## src/rtl/uart_tx.sv

```systemverilog
`timescale 1ns/1ps
// uart_tx -- 8-bit asynchronous serial transmitter (8N1, LSB first).
//
// Drains a dual-clock FIFO one byte per frame and drives the board TX pin.
// The FIFO read request is generated outside as
//   uart_en = (rdusedw != 0) && !send_sta_flg
// and this block starts a frame on the rising edge of uart_en. Raising the
// busy flag in that same edge makes uart_en drop after one cycle, so exactly
// one word is read per frame.
//
// Optional feature: define UART_PARITY_EN to insert an even-parity bit
// between the last data bit and the stop bit (11-bit frame).
//
// Parameters:
//   CLK_FREQ   sysclk_12 frequency in Hz
//   BAUD_RATE  line bit rate
//   BAUD_DIV   clocks per bit (integer truncation); must be >= 2
//
// Ports:
//   sysclk_12     in   sole clock, rising edge
//   i_rest        in   synchronous active-high reset; aborts any frame
//   paralle_data  in   FIFO q, valid one clock after the read edge
//   rdempty       in   FIFO read-side empty flag
//   uart_en       in   FIFO read request; its rising edge starts a frame
//   tx_data       out  serial line, idle high (registered)
//   send_sta_flg  out  busy flag, high for the whole frame (registered)
//
// Handshake: a request is accepted only in IDLE, on a clock where uart_en=1,
// uart_en was 0 on the previous clock, and rdempty=0. Acceptance raises
// send_sta_flg immediately; the byte is latched one clock later (LOAD), when
// the non-show-ahead FIFO has put it on paralle_data. Further edges on
// uart_en while busy are ignored.
//
// The FSM state is held in the internal signal 'state' (type state_t).

module uart_tx #(
  parameter int CLK_FREQ  = 12000000,
  parameter int BAUD_RATE = 115200,
  parameter int BAUD_DIV  = CLK_FREQ / BAUD_RATE
) (
  input  logic       sysclk_12,
  input  logic       i_rest,
  input  logic [7:0] paralle_data,
  input  logic       rdempty,
  input  logic       uart_en,
  output logic       tx_data,
  output logic       send_sta_flg
);

  localparam int CW = $clog2(BAUD_DIV);

`ifdef UART_PARITY_EN
  typedef enum logic [2:0] {
    S_IDLE   = 3'd0,
    S_LOAD   = 3'd1,
    S_START  = 3'd2,
    S_DATA   = 3'd3,
    S_PARITY = 3'd4,
    S_STOP   = 3'd5
  } state_t;
`else
  typedef enum logic [2:0] {
    S_IDLE  = 3'd0,
    S_LOAD  = 3'd1,
    S_START = 3'd2,
    S_DATA  = 3'd3,
    S_STOP  = 3'd5
  } state_t;
`endif

  state_t        state;
  state_t        state_nxt;
  logic [CW-1:0] baud_cnt;
  logic [CW-1:0] baud_nxt;
  logic [2:0]    bit_idx;
  logic [2:0]    bit_idx_nxt;
  logic [7:0]    data_reg;
  logic [7:0]    data_nxt;
  logic          en_d;
  logic          tx_nxt;
  logic          busy_nxt;
  logic          baud_last;

  assign baud_last = (baud_cnt == CW'(BAUD_DIV - 1));

  // Next-state and registered-output logic. tx_nxt is the level the line
  // takes after the coming edge, so every bit boundary loads the next level
  // in the same edge that changes state or bit index.
  always_comb begin
    state_nxt   = state;
    bit_idx_nxt = bit_idx;
    data_nxt    = data_reg;
    tx_nxt      = tx_data;
    busy_nxt    = send_sta_flg;
    case (state)
      S_IDLE: begin
        tx_nxt = 1'b1;
        if (uart_en && !en_d && !rdempty) begin
          state_nxt = S_LOAD;
          busy_nxt  = 1'b1;
        end
      end
      S_LOAD: begin
        // FIFO word is valid now, one clock after the read edge.
        data_nxt  = paralle_data;
        tx_nxt    = 1'b0;
        state_nxt = S_START;
      end
      S_START: begin
        if (baud_last) begin
          state_nxt   = S_DATA;
          bit_idx_nxt = 3'd0;
          tx_nxt      = data_reg[0];
        end
      end
      S_DATA: begin
        if (baud_last) begin
          if (bit_idx == 3'd7) begin
`ifdef UART_PARITY_EN
            state_nxt = S_PARITY;
            tx_nxt    = ^data_reg;
`else
            state_nxt = S_STOP;
            tx_nxt    = 1'b1;
`endif
          end else begin
            bit_idx_nxt = bit_idx + 3'd1;
            tx_nxt      = data_reg[bit_idx + 3'd1];
          end
        end
      end
`ifdef UART_PARITY_EN
      S_PARITY: begin
        if (baud_last) begin
          state_nxt = S_STOP;
          tx_nxt    = 1'b1;
        end
      end
`endif
      S_STOP: begin
        if (baud_last) begin
          state_nxt = S_IDLE;
          busy_nxt  = 1'b0;
        end
      end
      default: begin
        state_nxt = S_IDLE;
        tx_nxt    = 1'b1;
        busy_nxt  = 1'b0;
      end
    endcase
  end

  // Baud counter restarts on every state change, so each bit period is
  // exactly BAUD_DIV clocks measured from the edge that entered it.
  always_comb begin
    baud_nxt = baud_cnt + CW'(1);
    if ((state_nxt != state) || (state == S_IDLE) || baud_last) begin
      baud_nxt = '0;
    end
  end

  always_ff @(posedge sysclk_12) begin
    if (i_rest) begin
      state        <= S_IDLE;
      baud_cnt     <= '0;
      bit_idx      <= 3'd0;
      data_reg     <= 8'd0;
      en_d         <= 1'b0;
      tx_data      <= 1'b1;
      send_sta_flg <= 1'b0;
    end else begin
      state        <= state_nxt;
      baud_cnt     <= baud_nxt;
      bit_idx      <= bit_idx_nxt;
      data_reg     <= data_nxt;
      en_d         <= uart_en;
      tx_data      <= tx_nxt;
      send_sta_flg <= busy_nxt;
    end
  end

endmodule

```

## config.mk

```make
export PLATFORM = ihp-sg13g2
export DESIGN_NAME = uart_tx
export DESIGN_NICKNAME = d
export VERILOG_FILES = /design/src/rtl/uart_tx.sv
export SDC_FILE = /design/constraint.sdc
export NUM_CORES = 1
export LEC_CHECK = 0
export ABC_CLOCK_PERIOD_IN_PS = 1950
export BUFFER_PORTS_ARGS = -buffer_cell sg13g2_buf_2
export CORE_AREA = 25 25 104 115
export DETAILED_ROUTE_END_ITERATION = 10
export DIE_AREA = 0 0 129 140
export SYNTH_ARGS = -nofsm -noshare
export SYNTH_HDL_FRONTEND = slang
export SYNTH_SLANG_ARGS = --single-unit
```

## constraint.sdc

```tcl
create_clock -name sysclk_12 -period 1.95 [get_ports sysclk_12]
set_clock_uncertainty 0.2 [all_clocks]
set_input_delay 0.2925 -clock sysclk_12 [delete_from_list [all_inputs] [get_ports sysclk_12]]
set_output_delay 0.2925 -clock sysclk_12 [all_outputs]
set_load 0.005 [all_outputs]
```

* Word level (Yosys, flattened, before mapping)
Index checks and enable logic that the tools add are counted.
** Word-level totals
- Flip-flop bits (word level) :: 24
- Bits in latches :: 0
- Memory bits (writable) :: 0
- ROM bits :: 0
- Output and inout port bits :: 2
- Memories kept :: 0
** Operators by class
- Add/subtract/negate cells :: 2
- $mul :: 0
- Div/mod/pow operators :: 0
- Order comparisons :: 1
- Equality and inequality tests :: 12
- Shifts and indexed selects :: 0
- Multiplexer cells :: 19
- Bitwise logic cells :: 2
- Reduce and logical (&&, ||, !) cells :: 13
** Operators by type and width (count)
- $mux W3 :: 8
- $pmux W3 S5 :: 1
- $ne A2 B2 Y1 const B :: 5
- $add A7 B1 Y7 const B :: 1
- $eq A7 B7 Y1 const B :: 1
- $eq A3 B2 Y1 const B :: 2
- $eq A3 B3 Y1 const B :: 2
- $mux W1 :: 6
- $pmux W3 S2 :: 1
- $reduce_and A3 Y1 :: 2
- $lt A3 B4 Y1 const B :: 1
- $pmux W1 S4 :: 1
- $reduce_and A4 Y1 :: 1
- $add A3 B1 Y3 const B :: 1
- $bmux W1 S3 :: 1
- $eq A3 B1 Y1 const B :: 1
- $logic_not A3 Y1 :: 1
- $ne A3 B3 Y1 :: 1
- $pmux W1 S3 :: 1
- $reduce_or A3 Y1 :: 1
- $logic_and A1 B1 Y1 :: 2
- $logic_not A1 Y1 :: 2
- $logic_or A1 B1 Y1 :: 2
- $not A1 Y1 :: 2
- 2 further kinds :: 2

* Depth between registers and ports, before layout
- Word-level depth :: 9
- Gate-level depth with buffers :: 5
- Depth with buffers taken out :: 4

* Worst setup path after synthesis
No wires, ideal clock.
- Path type :: register to register
- Start :: reg state[0]
- End :: reg data_reg[5]
- Arrival :: 0.835 ns
- Data required time :: 1.628 ns
- Path slack :: 0.793 ns
- Cell stages (with the launch flop) :: 5
- Cell sequence :: dfrbpq_1 -> inv_2 -> nor3_2 -> mux2_1 -> nor2b_1
** On the way
- Longest elaborated chain between the ends :: 1
** RTL lines
- start: declaration :: RTL line 71 : state_t state;
- start signal: assignment :: RTL line 173 : state <= state_nxt;
- $eq A3 B1 Y1 :: RTL line 95 : case (state)
- end signal: assignment :: RTL line 176 : data_reg <= data_nxt;
- end: declaration :: RTL line 77 : logic [7:0] data_reg;
Every way passes these cells.
A chain may end at the register's enable or synchronous reset.

* Worst setup path in the final report
- Start :: reg state[1]
- End :: reg bit_idx[1]
** On the way
- Longest elaborated chain between the ends :: 3
** RTL lines
- $eq A3 B2 Y1 :: RTL line 95
- $ne A2 B2 Y1 (no line) / $reduce_bool A2 Y1 (equally long branches)
- $reduce_and A4 Y1 (no line)
- end signal: assignment :: RTL line 175 : bit_idx <= bit_idx_nxt;
- end: declaration :: RTL line 75 : logic [2:0] bit_idx;
Parallel ways exist; a longest one is shown, timed or not.

==> metrics.txt <==
status complete, no violations; pwr dens 347.4 nW/µm²; total CTS buffers 5; Worst Setup SP state[1]$_SDFF_PP0_; Slew Limit Fails 0; Starting Density 0.3409; sequential element share of the synthesized area 0.5071; post-synth cell types 32; IO Pins 14; Rows 23; Routed Antenna Nets 0; vias per cell roughly 5.6; worst path arrival time 1.21 ns; Setup Viol. Count Final 0; total internal power 0.7932 mW; Crit Path Category register to register; power share of the combinational group 0.050; worst slew pin tran around 0.36 ns; Avg WL per Cell a little over 20 µm; GRT busiest layer Metal2; post-CTS resize count 0; unrepaired setup endpoints after global routing no; clock tree from TritonCTS built; worst r2r src state[1]$_SDFF_PP0_; CP Capture Point bit_idx[1]$_SDFFE_PP0P_; Fillers 452; DRC errors left 0; R2R setup slack roughly 0.61 ns; Via Count 970; critical path launch point type register; Starting DRT DRC Count 57; count of clock tree sinks 24; post-synthesis cell count roughly 130; Max Cap Viol 0; vias in the first global route 978; Tcrit/Tclk final 0.6860; number of synthesized register bits 24; Global Route Metal4 Usage 0.0007622; most common cell in the netlist dfrbpq_1; Hold Worst Slack slightly below 0.06 ns; Static Leak roughly 260 nW; Critical Path End Type register; Worst EP required ~1.8 ns; synth top area cells dfrbpq_1, mux2_1, nor2_1, nor2b_1, a21oi_1; Clk pin slew, worst setup/hold paths 0.05 ns; YS warnings 1; total negative setup slack 0 ns; Clock Tree Buf Depth 2; largest net degree at the start of global routing 9; Metal3 Use GR 0.04911; htree depth 2; Placed Cells 168; Hold Crit Class input port to register; RD Place Congestion 0.4471; Mapped Avg Cell Area 17.57 µm²; Die Width 129 µm; Hold-fix buffers, CTS 0; Antenna Cells 0; grt Metal2 use 0.07114; gr ovfl total 0; Post-synth top cells dfrbpq_1, nor2_1, nor2b_1; Max rail drop VDD 3.151 mV; Port Buffers 13; layout cell share with drive strength beyond 1 0.1272; post-CTS setup buffers 0; Post-Syn Area 2319 µm²; r2r endpoint bit_idx[1]$_SDFFE_PP0P_; DRT Pass-1 Iters 4; Top FF cell, synth dfrbpq_1; Post-Route Utilization 0.3900; total routed wirelength around 3.5 mm; Finished Layout Cells 173; # Taps 0; max-fanout violation count 0; GRT Total Usage 0.02971; root buffer cell buf_4; post-layout min period ~1.3 ns; Yosys top cell by area dfrbpq_1; Detailed Place HPWL 2.690 mm; Psw around 0.13 mW; CP max FO 6; hold path cells 2; share of the synthesized area in the top cell type 0.5071; power share of the clock group 0.213; CORE AREA just under 7000 µm²; worst r2r path cells 5; initial antenna violation count 0; Area Growth Syn to Fin 14.40%; Die Height 140 µm; Power, Total roughly 0.92 mW; Layout Nets 187; slew margin rel. 0.8578; die area roughly 18000 µm²; Hold Violations, Final 0; global-route wire length before repair 5.803 mm; sequential share of power 0.738; fmax 0.7475 GHz; max FFs per register 8; worst skew pair latency 0.20 ns; switching share of power 0.1390
[cells in the final DEF, fill, tap and decap left out, types with 4 or more instances in the layout]
cell type  count
tiehi         24
mux2_1         9
buf_4          5
buf_1          5
xor2_1         4
dfrbpq_1      24
o21ai_1        6
buf_2         13
nand2_1        6
a21oi_1        7
nor2_1        16
nor2b_1       12
nand4_1        5
nand2b_1       4
[stage by stage]
stage                     cell area, µm²  worst slack (ns)
after floorplan                     2486            0.7927
after global placement              2580            0.6273
after detailed placement            2580            0.6320
after CTS                           2653            0.6130
after global routing                2653            0.5362
final                               2653            0.6122
[worst min-delay path by stage]
stage | startpoint | end
floorplan | baud_cnt[0]$_SDFF_PP0_ | baud_cnt[0]$_SDFF_PP0_
global placement | send_sta_flg$_SDFFE_PP0P_ | send_sta_flg$_SDFFE_PP0P_
global route | uart_en | en_d$_SDFF_PP0_
finish | uart_en | en_d$_SDFF_PP0_
detailed placement | send_sta_flg$_SDFFE_PP0P_ | send_sta_flg$_SDFFE_PP0P_
CTS | uart_en | en_d$_SDFF_PP0_
[final cells by class]
type / instances / area [µm²] / area share
sequential: 24 / 1176 / 0.4432
multi-input combinational: 98 / 1052 / 0.3967
tie: 24 / 174.2 / 0.06566
timing repair buffer: 18 / 154.2 / 0.05814
clock buffer: 5 / 72.58 / 0.02736
inverter: 4 / 23.59 / 0.008892
[power groups by stage]
stage                     Clock, mW  Combinational, mW  Sequential [mW]
after detailed placement          0             0.0455            0.688
after floorplan                   0             0.0326            0.687
after global routing          0.229             0.0517            0.679
after CTS                     0.205             0.0459            0.680
final                         0.196             0.0457            0.680
after global placement            0             0.0455            0.688
[kinds of logic (layout without fill, tap and decap cells)]
group | after synthesis | after routing | synth area share
and+or+nand+nor | 64 | 64 | 0.2629
DFF | 24 | 24 | 0.5071
buffers and inverters | 9 | 27 | 0.03600
AOI/OAI and AO/OA | 19 | 19 | 0.08290
xor gates and xnor gates | 6 | 6 | 0.03756
other | 1 | 24 | 0.003130
muxes | 9 | 9 | 0.07043
[layer usage]
metal	up-vias	routed length (µm)
Metal1	540	-
Metal2	410	1796
Metal3	20	1609
Metal4	0	87
Metal5	-	0
[critical path, stage by stage (launching register included)]
cell and delay, ns:
dfrbpq_1 0.22, buf_1 0.17, nand2b_2 0.12, nor4_2 0.27, nand4_1 0.16, a21oi_1 0.09
Power figures use the tool's default switching activity.
